--- src/rtl/mem_stage_lsu.sv ---
// mem_stage_lsu: MEM-stage load/store unit for a 5-stage pipeline.
// Issues one bus transfer per memory op (IDLE -> BUSY -> DONE), stalls the
// pipeline while the transfer is outstanding, formats load data and places
// store data on the correct byte lanes. A bounded wait turns a missing
// dmem_ack into bus_err instead of hanging the pipeline.
// Optional feature: define MEM_STAGE_LSU_MISALIGN_TRAP_EN to trap misaligned
// halfword/word accesses (no bus request, mem_misalign raised in DONE).
module mem_stage_lsu #(
  parameter int unsigned TIMEOUT = 255
) (
  input  logic        clk,
  input  logic        r_n,
  input  logic        MemRead_mem,
  input  logic        MemWrite_mem,
  input  logic [2:0]  funct3_mem,
  input  logic        MemtoReg_mem,
  input  logic        RegWrite_mem,
  input  logic [31:0] ALUResult_mem,
  input  logic [31:0] rs2Data_mem,
  input  logic [4:0]  rdAddr_mem,
  output logic        dmem_req,
  output logic        dmem_we,
  output logic [31:0] dmem_addr,
  output logic [3:0]  dmem_be,
  output logic [31:0] dmem_wdata,
  input  logic        dmem_ack,
  input  logic [31:0] dmem_rdata,
  output logic        stall_mem,
  output logic        MemtoReg_out,
  output logic        RegWrite_out,
  output logic [31:0] MemDout_out,
  output logic [31:0] ALUResult_out,
  output logic [4:0]  rdAddr_out,
  output logic        mem_misalign,
  output logic        bus_err
);

  typedef enum logic [1:0] {
    IDLE = 2'b00,
    BUSY = 2'b01,
    DONE = 2'b10
  } state_t;

  localparam logic [7:0] TIMEOUT_C = TIMEOUT[7:0];

  state_t      state_r;
  logic [7:0]  cnt_r;
  logic        req_r;
  logic        we_r;
  logic [31:0] addr_r;
  logic [3:0]  be_r;
  logic [31:0] wdata_r;
  logic [31:0] data_r;
  logic [2:0]  f3_r;
  logic [1:0]  off_r;
  logic        bus_err_r;
  logic        mis_r;

  logic        op_s;
  logic [3:0]  be_s;
  logic [31:0] wdata_s;
  logic [1:0]  off_s;
  logic        trap_s;

  // Select the addressed lane of a read word and sign/zero extend it.
  function automatic logic [31:0] format_load(input logic [31:0] word,
                                              input logic [2:0]  f3,
                                              input logic [1:0]  off);
    logic [7:0]  b;
    logic [15:0] h;
    logic [31:0] res;
    case (off)
      2'b00:   b = word[7:0];
      2'b01:   b = word[15:8];
      2'b10:   b = word[23:16];
      2'b11:   b = word[31:24];
      default: b = word[7:0];
    endcase
    if (off[1]) h = word[31:16];
    else        h = word[15:0];
    case (f3)
      3'b000:  res = {{24{b[7]}}, b};
      3'b001:  res = {{16{h[15]}}, h};
      3'b010:  res = word;
      3'b100:  res = {24'h000000, b};
      3'b101:  res = {16'h0000, h};
      default: res = word;
    endcase
    return res;
  endfunction

  assign op_s = MemRead_mem | MemWrite_mem;

  // Decode access size into byte enables, replicated store data, load lane and trap.
  always_comb begin
    be_s    = 4'b0000;
    wdata_s = 32'h0000_0000;
    off_s   = 2'b00;
    trap_s  = 1'b0;
    case (funct3_mem[1:0])
      2'b00: begin
        be_s    = 4'b0001 << ALUResult_mem[1:0];
        wdata_s = {4{rs2Data_mem[7:0]}};
        off_s   = ALUResult_mem[1:0];
      end
      2'b01: begin
        if (ALUResult_mem[1]) be_s = 4'b1100;
        else                  be_s = 4'b0011;
        wdata_s = {2{rs2Data_mem[15:0]}};
        off_s   = {ALUResult_mem[1], 1'b0};
      end
      default: begin
        be_s    = 4'b1111;
        wdata_s = rs2Data_mem;
        off_s   = 2'b00;
      end
    endcase
`ifdef MEM_STAGE_LSU_MISALIGN_TRAP_EN
    case (funct3_mem[1:0])
      2'b00:   trap_s = 1'b0;
      2'b01:   trap_s = ALUResult_mem[0];
      default: trap_s = |ALUResult_mem[1:0];
    endcase
`else
    trap_s = 1'b0;
`endif
  end

  // Transfer FSM with registered bus interface, wait counter and status flags.
  always_ff @(posedge clk or negedge r_n) begin
    if (!r_n) begin
      state_r   <= IDLE;
      cnt_r     <= 8'd0;
      req_r     <= 1'b0;
      we_r      <= 1'b0;
      addr_r    <= 32'h0000_0000;
      be_r      <= 4'b0000;
      wdata_r   <= 32'h0000_0000;
      data_r    <= 32'h0000_0000;
      f3_r      <= 3'b000;
      off_r     <= 2'b00;
      bus_err_r <= 1'b0;
      mis_r     <= 1'b0;
    end else begin
      case (state_r)
        IDLE: begin
          cnt_r     <= 8'd0;
          bus_err_r <= 1'b0;
          mis_r     <= 1'b0;
          if (op_s) begin
            data_r <= 32'h0000_0000;
            if (trap_s) begin
              // Misaligned access: skip the bus and report in DONE.
              state_r <= DONE;
              mis_r   <= 1'b1;
            end else begin
              state_r <= BUSY;
              req_r   <= 1'b1;
              we_r    <= MemWrite_mem;
              addr_r  <= {ALUResult_mem[31:2], 2'b00};
              be_r    <= be_s;
              wdata_r <= wdata_s;
              f3_r    <= funct3_mem;
              off_r   <= off_s;
            end
          end else begin
            state_r <= IDLE;
          end
        end
        BUSY: begin
          cnt_r <= cnt_r + 8'd1;
          if (dmem_ack) begin
            state_r <= DONE;
            req_r   <= 1'b0;
            we_r    <= 1'b0;
            if (we_r) data_r <= 32'h0000_0000;
            else      data_r <= format_load(dmem_rdata, f3_r, off_r);
          end else if (cnt_r == (TIMEOUT_C - 8'd1)) begin
            state_r   <= DONE;
            req_r     <= 1'b0;
            we_r      <= 1'b0;
            data_r    <= 32'h0000_0000;
            bus_err_r <= 1'b1;
          end else begin
            state_r <= BUSY;
          end
        end
        DONE: begin
          state_r   <= IDLE;
          cnt_r     <= 8'd0;
          bus_err_r <= 1'b0;
          mis_r     <= 1'b0;
        end
        default: begin
          state_r   <= IDLE;
          cnt_r     <= 8'd0;
          req_r     <= 1'b0;
          we_r      <= 1'b0;
          bus_err_r <= 1'b0;
          mis_r     <= 1'b0;
        end
      endcase
    end
  end

  // Pipeline-facing outputs: stall, writeback control and load data.
  always_comb begin
    stall_mem   = 1'b0;
    MemDout_out = 32'h0000_0000;
    case (state_r)
      IDLE:    stall_mem = op_s;
      BUSY:    stall_mem = 1'b1;
      DONE:    MemDout_out = data_r;
      default: stall_mem = 1'b0;
    endcase
  end

  // bus_err and mis_r are only ever set while in DONE, so they gate writeback there.
  assign RegWrite_out  = RegWrite_mem & ~bus_err_r & ~mis_r;
  assign MemtoReg_out  = MemtoReg_mem;
  assign ALUResult_out = ALUResult_mem;
  assign rdAddr_out    = rdAddr_mem;
  assign dmem_req      = req_r;
  assign dmem_we       = we_r;
  assign dmem_addr     = addr_r;
  assign dmem_be       = be_r;
  assign dmem_wdata    = wdata_r;
  assign bus_err       = bus_err_r;
  assign mem_misalign  = mis_r;

endmodule

--- config.mk ---
export PLATFORM = asap7
export DESIGN_NAME = mem_stage_lsu
export DESIGN_NICKNAME = d
export VERILOG_FILES = /design/src/rtl/mem_stage_lsu.sv
export SDC_FILE = /design/constraint.sdc
export NUM_CORES = 1
export LEC_CHECK = 0
export BUFFER_PORTS_ARGS = -buffer_cell BUFx3_ASAP7_75t_R
export CAP_MARGIN = 20
export CORE_ASPECT_RATIO = 0.75
export CORE_MARGIN = 2.5
export CORE_UTILIZATION = 45
export CORNER = WC
export DETAILED_ROUTE_END_ITERATION = 16
export HOLD_SLACK_MARGIN = 2.0
export PLACE_DENSITY = 0.73
export SLEW_MARGIN = 25
export SYNTH_ARGS = -nofsm -noshare
export SYNTH_HDL_FRONTEND = slang
export SYNTH_SLANG_ARGS = --single-unit
--- constraint.sdc ---
# times in ps, capacitances in fF
create_clock -name clk -period 570 [get_ports clk]
set_input_delay 57 -clock clk [delete_from_list [all_inputs] [get_ports clk]]
set_output_delay 57 -clock clk [all_outputs]
set_load 1 [all_outputs]
--- asap7_excerpts/config.mk ---
# From asap7/config.mk (excerpt)
# A value set with ?= is a default, which the design's own settings replace.
export DONT_USE_CELLS          = *x1p*_ASAP7* *xp*_ASAP7*
export DONT_USE_CELLS          += SDF* ICG*
export IO_PLACER_H             ?= M4
export IO_PLACER_V             ?= M5
export PLACE_DENSITY ?= 0.60
export MIN_ROUTING_LAYER       ?= M2
export MIN_CLK_ROUTING_LAYER   ?= M4
export MAX_ROUTING_LAYER       ?= M7
--- asap7_excerpts/tech.lef ---
# From asap7/lef/asap7_tech_1x_201209.lef (excerpt)
LAYER M2
  TYPE ROUTING ;
  DIRECTION HORIZONTAL ;
  WIDTH 0.018 ;
  PITCH 0.045 0.036 ;
END M2
LAYER M3
  TYPE ROUTING ;
  DIRECTION VERTICAL ;
  PITCH 0.036 ;
  WIDTH 0.018 ;
END M3
LAYER M4
  TYPE ROUTING ;
  DIRECTION HORIZONTAL ;
  PITCH 0.048 ;
  WIDTH 0.024 ;
END M4
LAYER M5
  TYPE ROUTING ;
  DIRECTION VERTICAL ;
  PITCH 0.048 ;
  WIDTH 0.024 ;
END M5
LAYER M6
  TYPE ROUTING ;
  DIRECTION HORIZONTAL ;
  PITCH 0.064 ;
  WIDTH 0.032 ;
END M6
LAYER M7
  TYPE ROUTING ;
  DIRECTION VERTICAL ;
  PITCH 0.064 ;
  WIDTH 0.032 ;
  TYPE ROUTING ;
  DIRECTION VERTICAL ;
END M7
# From asap7/lef/asap7sc7p5t_28_R_1x_220121a.lef (excerpt)
SITE asap7sc7p5t
  CLASS CORE ;
  SIZE 0.054 BY 0.270 ;
END asap7sc7p5t
--- asap7_excerpts/setRC.tcl ---
# From asap7/setRC.tcl (excerpt)
# Resistance in kohm and capacitance in fF, per um of wire. Final timing uses extracted values instead.
set_layer_rc -layer M2 -resistance 4.62311E-02 -capacitance 1.84542E-01
set_layer_rc -layer M3 -resistance 3.63251E-02 -capacitance 1.53955E-01
set_layer_rc -layer M4 -resistance 2.03083E-02 -capacitance 1.89434E-01
set_layer_rc -layer M5 -resistance 1.93005E-02 -capacitance 1.71593E-01
set_layer_rc -layer M6 -resistance 1.18619E-02 -capacitance 1.76146E-01
set_layer_rc -layer M7 -resistance 1.25311E-02 -capacitance 1.47030E-01
set_wire_rc -signal -resistance 3.23151E-02 -capacitance 1.73323E-01
set_wire_rc -clock -resistance 5.13971E-02 -capacitance 1.44549E-01
--- asap7_excerpts/cells.lib ---
/* An excerpt, not the whole library; the values are those that the flow read. It holds, for a
   selection of cell families, the type with the most total area after synthesis (run 1). It also
   covers part of the worst setup path after synthesis (run 1). Delay tables are given for some arcs
   of that path. Units and nominal conditions, the same in each file, are given once. Everything
   else is left out. */
/* asap7/lib/NLDM/asap7sc7p5t_AO_RVT_SS_nldm_211120.lib.gz */
library (asap7sc7p5t_AO_RVT_SS_nldm_211120) {
  delay_model : table_lookup;
  capacitive_load_unit (1,ff);
  leakage_power_unit : "1pW";
  time_unit : "1ps";
  voltage_unit : "1V";
  nom_temperature : 100;
  nom_voltage : 0.63;
  operating_conditions (PVT_0P63V_100C) {
    process : 1;
    temperature : 100;
    voltage : 0.63;
  }
  lu_table_template (delay_template_7x7_x1) {
    variable_1 : input_net_transition;
    variable_2 : total_output_net_capacitance;
  }
  cell (AO21x1_ASAP7_75t_R) {
    area : 0.08748;
    leakage_power () {
      value : 1595.57;
    }
    pin (Y) {
      direction : output;
      function : "(A1 * A2) + (B)";
    }
    pin (A1) {
      direction : input;
      capacitance : 0.514506;
    }
    pin (A2) {
      direction : input;
      capacitance : 0.528252;
    }
    pin (B) {
      direction : input;
      capacitance : 0.529141;
    }
  }
  cell (AO21x2_ASAP7_75t_R) {
    area : 0.10206;
    pin (Y) {
      direction : output;
      function : "(A1 * A2) + (B)";
      timing () {
        related_pin : "A2";
        timing_sense : positive_unate;
        timing_type : combinational;
        cell_fall (delay_template_7x7_x1) {
          index_1 ("5, 10, 20, 40, 80, 160, 320");
          index_2 ("1.44, 2.88, 5.76, 11.52, 23.04, 46.08, 92.16");
          values ( \
            "35.9071, 41.2152, 49.8798, 64.9402, 93.3425, 149.257, 260.735", \
            "37.0867, 42.363, 51.0539, 66.1512, 94.5605, 150.478, 261.962", \
            "39.8211, 45.1128, 53.8023, 68.9025, 97.3219, 153.264, 264.739", \
            "46.0266, 51.2929, 59.7023, 74.8149, 103.233, 159.147, 270.616", \
            "56.3275, 61.8239, 70.7593, 85.997, 114.443, 170.334, 281.724", \
            "69.9629, 75.7756, 84.945, 100.581, 129.29, 184.88, 296.28", \
            "88.2175, 94.5976, 104.189, 120.233, 149.037, 205.232, 317.19" \
          );
        }
      }
    }
    pin (A1) {
      direction : input;
      capacitance : 0.514953;
    }
    pin (A2) {
      direction : input;
      capacitance : 0.529686;
    }
    pin (B) {
      direction : input;
      capacitance : 0.530288;
    }
  }
}
/* asap7/lib/NLDM/asap7sc7p5t_INVBUF_RVT_SS_nldm_220122.lib.gz */
library (asap7sc7p5t_INVBUF_RVT_SS_nldm_211120) {
  cell (BUFx2_ASAP7_75t_R) {
    area : 0.0729;
    leakage_power () {
      value : 1885.9;
    }
    pin (Y) {
      direction : output;
      function : "A";
    }
    pin (A) {
      direction : input;
      capacitance : 0.5065;
    }
  }
  cell (INVx1_ASAP7_75t_R) {
    area : 0.04374;
    leakage_power () {
      value : 707.158;
    }
    pin (Y) {
      direction : output;
      function : "!A";
    }
    pin (A) {
      direction : input;
      capacitance : 0.578766;
    }
  }
}
/* asap7/lib/NLDM/asap7sc7p5t_SEQ_RVT_SS_nldm_220123.lib */
library (asap7sc7p5t_SEQ_RVT_SS_nldm_220123) {
  cell (DFFASRHQNx1_ASAP7_75t_R) {
    area : 0.37908;
    leakage_power () {
      value : 4004.39;
    }
    pin (QN) {
      direction : output;
      function : "IQN";
    }
    pin (CLK) {
      direction : input;
      capacitance : 0.433982;
    }
    pin (D) {
      direction : input;
      capacitance : 0.527811;
    }
    pin (RESETN) {
      direction : input;
      capacitance : 0.704025;
    }
    pin (SETN) {
      direction : input;
      capacitance : 1.02641;
    }
    ff (IQN,IQNN) {
      clear : "!SETN";
      clocked_on : "CLK";
      next_state : "!D";
      preset : "!RESETN";
    }
  }
}
/* asap7/lib/NLDM/asap7sc7p5t_SIMPLE_RVT_SS_nldm_211120.lib.gz */
library (asap7sc7p5t_SIMPLE_RVT_SS_nldm_211120) {
  lu_table_template (delay_template_7x7_x1) {
    variable_1 : input_net_transition;
    variable_2 : total_output_net_capacitance;
  }
  cell (AND2x2_ASAP7_75t_R) {
    area : 0.08748;
    leakage_power () {
      value : 2258.46;
    }
    pin (Y) {
      direction : output;
      function : "(A * B)";
    }
    pin (A) {
      direction : input;
      capacitance : 0.447496;
    }
    pin (B) {
      direction : input;
      capacitance : 0.490388;
    }
  }
  cell (NAND2x2_ASAP7_75t_R) {
    area : 0.1458;
    pin (Y) {
      direction : output;
      function : "(!A) + (!B)";
      timing () {
        related_pin : "B";
        timing_sense : negative_unate;
        timing_type : combinational;
        cell_rise (delay_template_7x7_x1) {
          index_1 ("5, 10, 20, 40, 80, 160, 320");
          index_2 ("1.44, 2.88, 5.76, 11.52, 23.04, 46.08, 92.16");
          values ( \
            "12.5531, 17.464, 26.9056, 45.491, 82.4488, 156.264, 303.832", \
            "14.2328, 19.1879, 28.5666, 47.2106, 84.1938, 158.037, 305.62", \
            "17.7064, 22.496, 32.0957, 50.7864, 87.796, 161.614, 309.143", \
            "23.2688, 29.5775, 39.4848, 58.0699, 95.0399, 168.9, 316.62", \
            "31.0298, 39.5017, 52.8463, 73.075, 109.878, 183.916, 331.318", \
            "41.5587, 53.3511, 71.7059, 99.4374, 140.659, 214.052, 361.348", \
            "56.8336, 72.1431, 97.1598, 135.037, 192.07, 276.073, 422.826" \
          );
        }
      }
    }
    pin (A) {
      direction : input;
      capacitance : 1.79122;
    }
    pin (B) {
      direction : input;
      capacitance : 1.91095;
    }
  }
  cell (OR4x1_ASAP7_75t_R) {
    area : 0.10206;
    pin (Y) {
      direction : output;
      function : "(A) + (B) + (C) + (D)";
      timing () {
        related_pin : "D";
        timing_sense : positive_unate;
        timing_type : combinational;
        cell_fall (delay_template_7x7_x1) {
          index_1 ("5, 10, 20, 40, 80, 160, 320");
          index_2 ("0.72, 1.44, 2.88, 5.76, 11.52, 23.04, 46.08");
          values ( \
            "56.8821, 63.1783, 73.3117, 90.016, 119.582, 175.923, 287.422", \
            "57.9101, 64.2198, 74.318, 91.0416, 120.609, 176.954, 288.462", \
            "59.705, 66.0229, 76.118, 92.8381, 122.403, 178.752, 290.258", \
            "62.8918, 69.2171, 79.3043, 96.0238, 125.631, 181.93, 293.455", \
            "68.3739, 74.7798, 84.9038, 101.72, 131.353, 187.615, 299.114", \
            "75.2236, 81.9544, 92.5313, 109.861, 140.027, 196.596, 308.073", \
            "85.4376, 92.6479, 103.887, 121.816, 152.666, 209.758, 321.758" \
          );
        }
      }
    }
    pin (A) {
      direction : input;
      capacitance : 0.553988;
    }
    pin (B) {
      direction : input;
      capacitance : 0.50988;
    }
    pin (C) {
      direction : input;
      capacitance : 0.505853;
    }
    pin (D) {
      direction : input;
      capacitance : 0.524946;
    }
  }
}
== Word-level counts from Yosys, hierarchy flattened ==
Index checks and enable logic that the tools add are counted.
Widths: inputs -> output; s select.

* Bitwise gates (word level): 4
* Reduce and logical (&&, ||, !) cells: 9
* Shifts and indexed selects: 1
* Add/subtract/negate cells: 1
* Equality and inequality tests: 14
* Mux-type cells: 28

{| class="wikitable"
|+ Operators with widths
! operator !! count
|-
| $mux 32 || 5
|-
| $pmux 32 s2 || 2
|-
| $pmux 32 s4 || 1
|-
| $pmux 8 s4 || 1
|-
| $mux 16 || 1
|-
| $add 8x1->8 const B || 1
|-
| $eq 8x8->1 const B || 1
|-
| $mux 1 || 8
|-
| $mux 8 || 1
|-
| $pmux 2 s2 || 2
|-
| $pmux 4 s2 || 1
|-
| $eq 2x1->1 const B || 3
|-
| $eq 2x2->1 const B || 3
|-
| $eq 3x3->1 const B || 2
|-
| $logic_not 2->1 || 3
|-
| $ne 2x2->1 const B || 3
|-
| $pmux 1 s3 || 2
|-
| $reduce_and 3->1 || 2
|-
| $mux 2 || 2
|-
| $mux 4 || 1
|-
| $reduce_and 2->1 || 2
|-
| $shl 1x2->4 const A || 1
|-
| $eq 3x1->1 const B || 1
|-
| $logic_not 3->1 || 1
|-
| 6 further kinds || 7
|}

* Bits in registers: 116
* Word-level logic and storage cells: 68
* Output and inout bits: 144
* Bits of input ports: 111

== Logic depth before layout (Yosys ltp) ==
Gate-level depths: netlist (run 1).

* Depth after elaboration: 6
* Mapped depth: 7

== Least setup slack after synthesis (run 1) ==
OpenSTA, ideal clock, no wires.

* Path kind: reg-to-reg
* From: register cnt_r[2]
* To: register data_r[24]
* Arrival: 403.6 ps
* Cell stages (with the launch flop): 7
* Library setup time: 14.6 ps
* Setup slack: 151.8 ps
* Clock period less this slack: 418.2 ps
* Path through: DFFASRHQNx1 OR4x1 OR5x1 AO21x2 NAND2x2 BUFx12f OAI22x1

* Cells in the longest elaborated chain, start to end: 3

{| class="wikitable"
|+ Ends and longest elaborated chain
! element !! RTL line !! RTL
|-
| start, declared || 47 || <nowiki>logic [7:0] cnt_r;</nowiki>
|-
| start signal, assigned || 171 || <nowiki>cnt_r <= cnt_r + 8'd1;</nowiki>
|-
| $eq 8x8->1 || 178 || <nowiki>end else if (cnt_r == (TIMEOUT_C - 8'd1)) begin</nowiki>
|-
| $ne 3x3->1 (no line) || -- ||
|-
| $reduce_and 3->1 (no line) || -- ||
|-
| end signal, assigned || 177 || <nowiki>else data_r <= format_load(dmem_rdata, f3_r, off_r);</nowiki>
|-
| end, declared || 53 || <nowiki>logic [31:0] data_r;</nowiki>
|}

Every way passes these cells.
A chain may end at the register's enable or synchronous reset.

== Worst setup path in the final report (run 1) ==
* From: register state_r[1]
* To: output port MemDout_out[8]

* Cells in the longest elaborated chain, start to end: 2

{| class="wikitable"
|+ Ends and longest elaborated chain
! element !! RTL line !! RTL
|-
| start, declared || 46 || <nowiki>state_t state_r;</nowiki>
|-
| start signal, assigned || 132 || <nowiki>state_r <= IDLE;</nowiki>
|-
| start signal, assigned || 154 || <nowiki>state_r <= DONE;</nowiki>
|-
| start signal, assigned || 157 || <nowiki>state_r <= BUSY;</nowiki>
|-
| $eq 2x2->1 || 210 || <nowiki>case (state_r)</nowiki>
|-
| $mux 32 || 210 ||
|-
| end, declared || 31 || <nowiki>output logic [31:0] MemDout_out,</nowiki>
|}

Every way passes these cells.

== The excerpt's cells in the synthesized netlist (run 1) ==
{| class="wikitable"
|+ Cells by type
! cell type !! count !! area of all instances (sq um)
|-
| DFFASRHQNx1 || 116 || 43.973
|-
| BUFx2 || 76 || 5.540
|-
| AO21x1 || 62 || 5.424
|-
| INVx1 || 112 || 4.899
|-
| AND2x2 || 54 || 4.724
|-
| OR4x1 || 2 || 0.204
|-
| NAND2x2 || 1 || 0.146
|-
| AO21x2 || 1 || 0.102
|-
| types not in the excerpt (23) || 248 || 26.958
|-
| all cells || 672 || 91.971
|}

== Slew, load and delay along the worst setup path after synthesis (run 1) ==
OpenSTA, ideal clock, no wires.

* Path kind: reg-to-reg
* Launch clock arrival: 0.0 ps

{| class="wikitable"
|+ Arcs
! cell type !! arc !! edge in and out !! input slew (ps) !! fanout !! output load (fF) !! arc delay (ps) !! arrival at the output (ps)
|-
| DFFASRHQNx1 || CLK -> QN || rise -> fall || 0.0 || 4 || 2.71 || 100.4 || 100.4
|-
| OR4x1 || D -> Y || fall -> fall || 58.3 || 1 || 0.47 || 63.2 || 163.6
|-
| OR5x1 || E -> Y || fall -> fall || 20.3 || 3 || 1.57 || 81.9 || 245.4
|-
| AO21x2 || A2 -> Y || fall -> fall || 35.9 || 3 || 3.40 || 51.5 || 297.0
|-
| NAND2x2 || B -> Y || fall -> rise || 27.6 || 6 || 8.63 || 44.2 || 341.2
|-
| BUFx12f || A -> Y || rise -> rise || 76.9 || 10 || 11.25 || 45.3 || 386.4
|-
| OAI22x1 || A2 -> Y || rise -> fall || 22.9 || 1 || 0.52 || 17.1 || 403.6
|}

* Arrival: 403.6 ps
* Data required time: 555.4 ps
* Setup slack: 151.8 ps

==> reports/results.tsv, run 1 <==
stage	metric	value	unit
timing	slew_viol_final	0	
floorplan	start_util	46.1	%
power	p_per_area	8270	nW/µm²
drt	vias_per_cell	6.46	
cts	cts_buffers	17	
power	finalPower	1.09	mW
grt	overflow	0	
logic_synthesis	synth_area_leaders	DFFASRHQNx1 48%, BUFx2 6.0%, AO21x1 5.9%	
setup_path	end_kind	output port	
cts	h-tree-depth	4	
drt	drc	0	
cts	cts_buffer_depth	2	
timing	fin_setup_tns	0	ps
final_layout	antenna-diode-count	0	
power	ir_worst_vdd	0.00476	V
timing	tightest_slew	183	ps
timing	rsz0062_at_grt	false	
timing	finClkSkew	7.63	ps
timing	fin_crit	542	ps
cts	clk_latency	122	ps
setup_path	critical_path_class	flip-flop to output port	
place	dp_hpwl	2060	µm
logic_synthesis	yosysSeqAreaShare	47.8	%
floorplan	num_rows	45	
logic_synthesis	synth_area	92.0	µm²
timing	hold_viol_final	0	
logic_synthesis	yosysWarnings	1	
logic_synthesis	ys_seq_elements	116	
min_path	worstHoldPathCells	3	
grt	grt_max_degree	77	
cts	cts_tree	done	
cts	cts_sinks	116	
final_layout	multiInputGateArea	36.9	µm²
power	leakagePower	1440	nW
setup_path	worst-endpoint-required	513	ps
logic_synthesis	synthFlopType	DFFASRHQNx1	
place	port_buffers	239	
timing	setup_violations	0	
final_layout	seq_area	44.0	µm²
place	gp_congestion	0.567	
drt	firstDrtPassIters	4	
timing	fmax	1.85	GHz
logic_synthesis	ys_types	31	
final_layout	drive_gt1_share	50.0	%
final_layout	finalNonFillerCells	1219	
floorplan	dieArea	374	µm²
logic_synthesis	syn_inst	672	
drt	avgRoutedWirePerCell	2.25	µm
floorplan	pin_count	255	
min_path	hold_class	primary input to flip-flop	
final_layout	n_fill_cell	1068	
floorplan	die_w	21.5	µm
grt	grt_usage	8.68	%
grt	grt_pass1_vias	7466	
setup_path	start_kind	flip-flop	
drt	dr.first_iter.drc_count	266	
floorplan	coreArea	199	µm²
final_layout	nNetsFinal	1227	
logic_synthesis	synthTopCellsByCount	116 x DFFASRHQNx1, 112 x INVx1, 76 x BUFx2	
place	post-place-cells	1056	
final_layout	areaGrowthSynthToFinish	42.7	%
logic_synthesis	yosysMostFrequentCell	DFFASRHQNx1	
floorplan	dieHeight	17.4	µm
logic_synthesis	netlist.area_leader.share	47.8	%
setup_path	crit_fanout	24	
cts	clk_pin_slew	22	ps
drt	wl	2740	µm
run_status	outcome	completed	
place	placed_area	116	µm²
logic_synthesis	netlist.top_cell.by_area	DFFASRHQNx1	
drt	vias	7874	
cts	cts-root-buf	BUFx4	
logic_synthesis	syn_avg_cell_area	0.137	µm²
logic_synthesis	synthArstFlopShare	100	%
timing	period_share	95.0	%
final_layout	design_area	131	µm²
drt	ant_nets	0	
flow_run	maxCapViolCount	0	
grt	grt_pass1_wl	4080	µm
setup_path	crit_arrival	485	ps
setup_path	worst_r2r_path_depth	6	
timing	slew_headroom	42.9	%
## through the flow
step | worst slack, ps | utilization [%] | hold slack [ps]
6_report | 28.3 | 65.8 | 9.42
3_3_place_gp | 115 | 58.1 | 83.4
3_5_place_dp | 106 | 58.1 | 83.6
4_1_cts | 3.59 | 65.1 | 2.65
5_1_grt | 7.71 | 65.8 | 2.71
2_1_floorplan | 152 | - | 28.8
## worst max-delay path: stages, from the launching register on
cell	delay, ps
DFFASRHQNx1	127
INVx2	50
NAND2x1	30
BUFx4	80
NOR2x1	32
BUFx3	34
## placed cells by master, fill, tap and decap left out, types with 28 or more instances in the layout
master and count:
OA21x2 44, INVx1 111, OAI22x1 28, BUFx2 139, DFFASRHQNx1 116, TIEHIx1 116
NAND2x1 37, BUFx3 241, AND2x2 54, AO21x1 62, NOR2x1 29
## final timing paths
path	slack, ps	start	end
setup / recovery	28	state_r[1]	MemDout_out[8]
hold / removal	9	rs2Data_mem[28]	dmem_wdata[28]
setup reg to reg	103	cnt_r[2]	data_r[7]
hold reg to reg	83	dmem_wdata[18]	dmem_wdata[18]
max in group asynchronous	339	r_n	dmem_addr[16]
min in group asynchronous	25	r_n	state_r[1]
## cell type report
cell class | instances | share of cell area [%]
clock buffer | 19 | 2.86
clock inverter | 13 | 1.08
inverter | 112 | 3.74
multi-input combinational | 363 | 28.1
sequential | 116 | 33.5
tap | 90 | 2.00
tie | 119 | 3.97
timing repair buffer | 387 | 24.8
## state kept, by name (all words and copies together), names as in the netlist, 2 cells and up
register,flops
data_r,32
off_r,2
dmem_wdata,32
f3_r,3
state_r,2
cnt_r,8
dmem_be,4
dmem_addr,30
## routing by layer
metal	vias up	wire (µm)	track usage (%)
M1	2927	-	-
M4	166	543	7.75
M5	8	198	3.73
M2	4112	871	17.1
M6	0	0	0.0495
M7	-	0	0
M3	661	1130	14.7
## where the power goes
group	leakage (nW)	switching (mW)	internal, mW
combinational	1080	0.251	0.269
clock	97.0	0.0875	0.117
sequential	259	0.0567	0.302
## kinds of logic after synthesis
kind of cell           synth area share, %
AO/OA/AOI/OAI                         23.3
XOR/XNOR                             0.349
buffers and inverters                 12.0
flip-flops                            47.8
other                               0.0951
AND/OR/NAND/NOR                       16.4
## timing repair
| item | CTS | global route |
|---|---|---|
| hold buffers | 118 | 11 |
| setup buffers | 0 | 0 |
| setup endpoints to repair | 12 | 25 |
| hold endpoints to repair | 165 | 18 |
| gates resized for setup | 1 | 2 |
No activity file was read; power rests on OpenSTA's default activity.
==> inputs of run 2 (changes only) <==
ABC_CLOCK_PERIOD_IN_PS = 570   (was not set)
HOLD_SLACK_MARGIN = 15.0   (was 2.0)
==> run 2 against run 1 <==
Net effect: setup slack got worse by 1.1 ps; cell count increased by 5.0%; sequential share of layout area decreased by 1.0 points; flip-flop and latch count unchanged; via count increased by 4.1%; critical endpoint unchanged.
==> reports/results.tsv, run 2 (same netlist as run 1, synthesis figures left out) <==
stage	metric	value	unit	change
place	gp_congestion	0.567		unchanged
setup_path	worst-endpoint-required	513	ps	about the same
power	p_sw_share	36.5	%	+0.062 points
floorplan	pin_count	255		unchanged
cts	cts_sinks	116		unchanged
timing	fmax	1.84	GHz	-0.19%
cts	cts-root-buf	BUFx4		
grt	grt_usage	9.13	%	+0.45 points
timing	period_share	95.2	%	+0.18 points
timing	whs	17.9	ps	+8.43 ps
cts	postCtsSetupRepairBufs	0		unchanged
timing	setup_violations	0		unchanged
place	placed_area	116	µm²	unchanged
final_layout	drive_gt1_share	52.5	%	+2.6 points
grt	overflow	0		unchanged
grt	grt_max_degree	73		-5.2%
final_layout	nNetsFinal	1288		+5.0%
setup_path	critical_path_class	flip-flop to output port		
power	power.internal	0.696	mW	+1.2%
drt	wl_m4	563	µm	+3.7%
floorplan	num_rows	45		unchanged
drt	avgRoutedWirePerCell	2.24	µm	-0.70%
timing	hold_viol_final	0		unchanged
cts	h-tree-depth	4		unchanged
power	pwr-share-seq	32.7	%	-0.4 points
setup_path	cp_slowest_cell	DFFASRHQNx1		
power	leakagePower	1490	nW	+3.6%
final_layout	final_common_cell	BUFx3		
cts	cts_buffer_depth	2		unchanged
drt	vias	8200		+4.1%
drt	wl_m3	1210	µm	+7.4%
place	port_buffers	239		unchanged
setup_path	path_cells	INVx2 -> NAND2x1 -> BUFx4 -> NOR2x1 -> BUFx3		
floorplan	die_w	21.5	µm	unchanged
cts	cts_buffers	17		unchanged
grt	grt_pass1_vias	7805		+4.5%
setup_path	end_kind	output port		
timing	finClkSkew	7.65	ps	+0.0151 ps
timing	rsz0062_at_grt	false		
timing	fin_crit	543	ps	+1.05 ps
setup_path	crit_arrival	486	ps	about the same
drt	vias_per_cell	6.41		-0.82%
place	dp_slack	106	ps	unchanged
setup_path	start_kind	flip-flop		
timing	slew_viol_final	0		unchanged
setup_path	cpPeakStageDelay	127	ps	about the same
setup_path	regToRegSetupSlack	101	ps	-2 ps
drt	dr.first_iter.drc_count	342		+29%
drt	drc	0		unchanged
final_layout	layout_common_cells	241 x BUFx3, 201 x BUFx2, 116 x DFFASRHQNx1, 116 x TIEHIx1, 111 x INVx1		
timing	fin_setup_tns	0	ps	unchanged
drt	wl	2860	µm	+4.3%
power	clkPwrFrac	18.6	%	-0.2 points
final_layout	antenna-diode-count	0		unchanged
place	dp_hpwl	2060	µm	unchanged
timing	tightest_slew	185	ps	+2.51 ps
final_layout	areaGrowthSynthToFinish	47.1	%	
timing	layout_setup_ws	27.2	ps	-1.05 ps
floorplan	coreArea	199	µm²	unchanged
setup_path	crit_fanout	24		unchanged
min_path	hold_class	primary input to flip-flop		
timing	slew_headroom	42.1	%	-0.78 points
final_layout	design_area	135	µm²	+3.1%
drt	ant_nets	0		unchanged
power	p_switching	0.401	mW	+1.5%
floorplan	start_util	46.1	%	unchanged
power	p_per_area	8130	nW/µm²	-1.7%
power	ir_worst_vdd	0.00439	V	-7.8%
final_layout	n_fill_cell	1056		-1.1%
grt	grt_pass1_wl	4290	µm	+4.9%
cts	cts_tree	done		
floorplan	dieArea	374	µm²	unchanged
drt	firstDrtPassIters	4		unchanged
cts	clk_pin_slew	22	ps	about the same
floorplan	dieHeight	17.4	µm	unchanged
run_status	outcome	completed		
power	p_comb_share	48.7	%	+0.6 points
cts	clk_latency	122	ps	about the same
flow_run	maxCapViolCount	0		unchanged
drt	drt-m2-wl	880	µm	+1.0%
[run 2: cell type report]
type / count / area, µm² / area share [%]
inverter: 112 / 4.91 / 3.63
clock inverter: 13 / 1.41 / 1.05
tie: 119 / 5.21 / 3.85
sequential: 116 / 44.0 / 32.5
clock buffer: 19 / 3.75 / 2.77
tap: 90 / 2.62 / 1.94
multi-input combinational: 363 / 36.9 / 27.2
timing repair buffer: 448 / 36.5 / 27.0
[run 2: layer usage]
metal	track usage [%]	up-vias	share of wire, %
M6	0.0495	2	0.035
M7	0	-	0
M5	3.72	8	7.1
M1	-	3049	-
M3	16.0	690	42
M2	17.7	4286	31
M4	7.94	165	20
[run 2: power groups by stage]
| stage | clock, mW | combinational (mW) | sequential, mW |
|---|---|---|---|
| 2_1_floorplan | 0 | 0.371 | 0.347 |
| 3_3_place_gp | 0 | 0.503 | 0.361 |
| 3_5_place_dp | 0 | 0.505 | 0.363 |
| 4_1_cts | 0.206 | 0.534 | 0.359 |
| 5_1_grt | 0.214 | 0.564 | 0.365 |
| 6_report | 0.204 | 0.535 | 0.359 |
[run 2: worst paths after layout]
kind / start / depth (start not counted) / endpoint
hold reg to reg: dmem_wdata[18] / 1 / dmem_wdata[18]
setup / recovery: state_r[1] / 5 / MemDout_out[8]
max in group asynchronous: r_n / 5 / dmem_wdata[23]
hold / removal: dmem_rdata[26] / 5 / data_r[26]
min in group asynchronous: r_n / 5 / dmem_addr[31]
setup reg to reg: off_r[1] / 7 / data_r[3]
[run 2: through the flow]
step           std cells  utilization [%]  total power, mW
6_report            1280             67.8             1.10
5_1_grt             1280             67.8             1.14
4_1_cts             1274             67.6             1.10
3_5_place_dp        1056             58.1            0.867
3_3_place_gp        1056             58.1            0.864
2_1_floorplan        789                -            0.718
[run 2: worst max-delay path, delay by kind of cell (launching register included)]
kind	cells	cell delay [ps]
simple gates	2	63
buf+inv	3	165
flops	1	127
[run 2: what timing repair did]
item,in CTS,in global routing
hold endpoints to repair,172,6
hold buffers,186,6
setup endpoints to repair,12,25
pin swaps,0,0
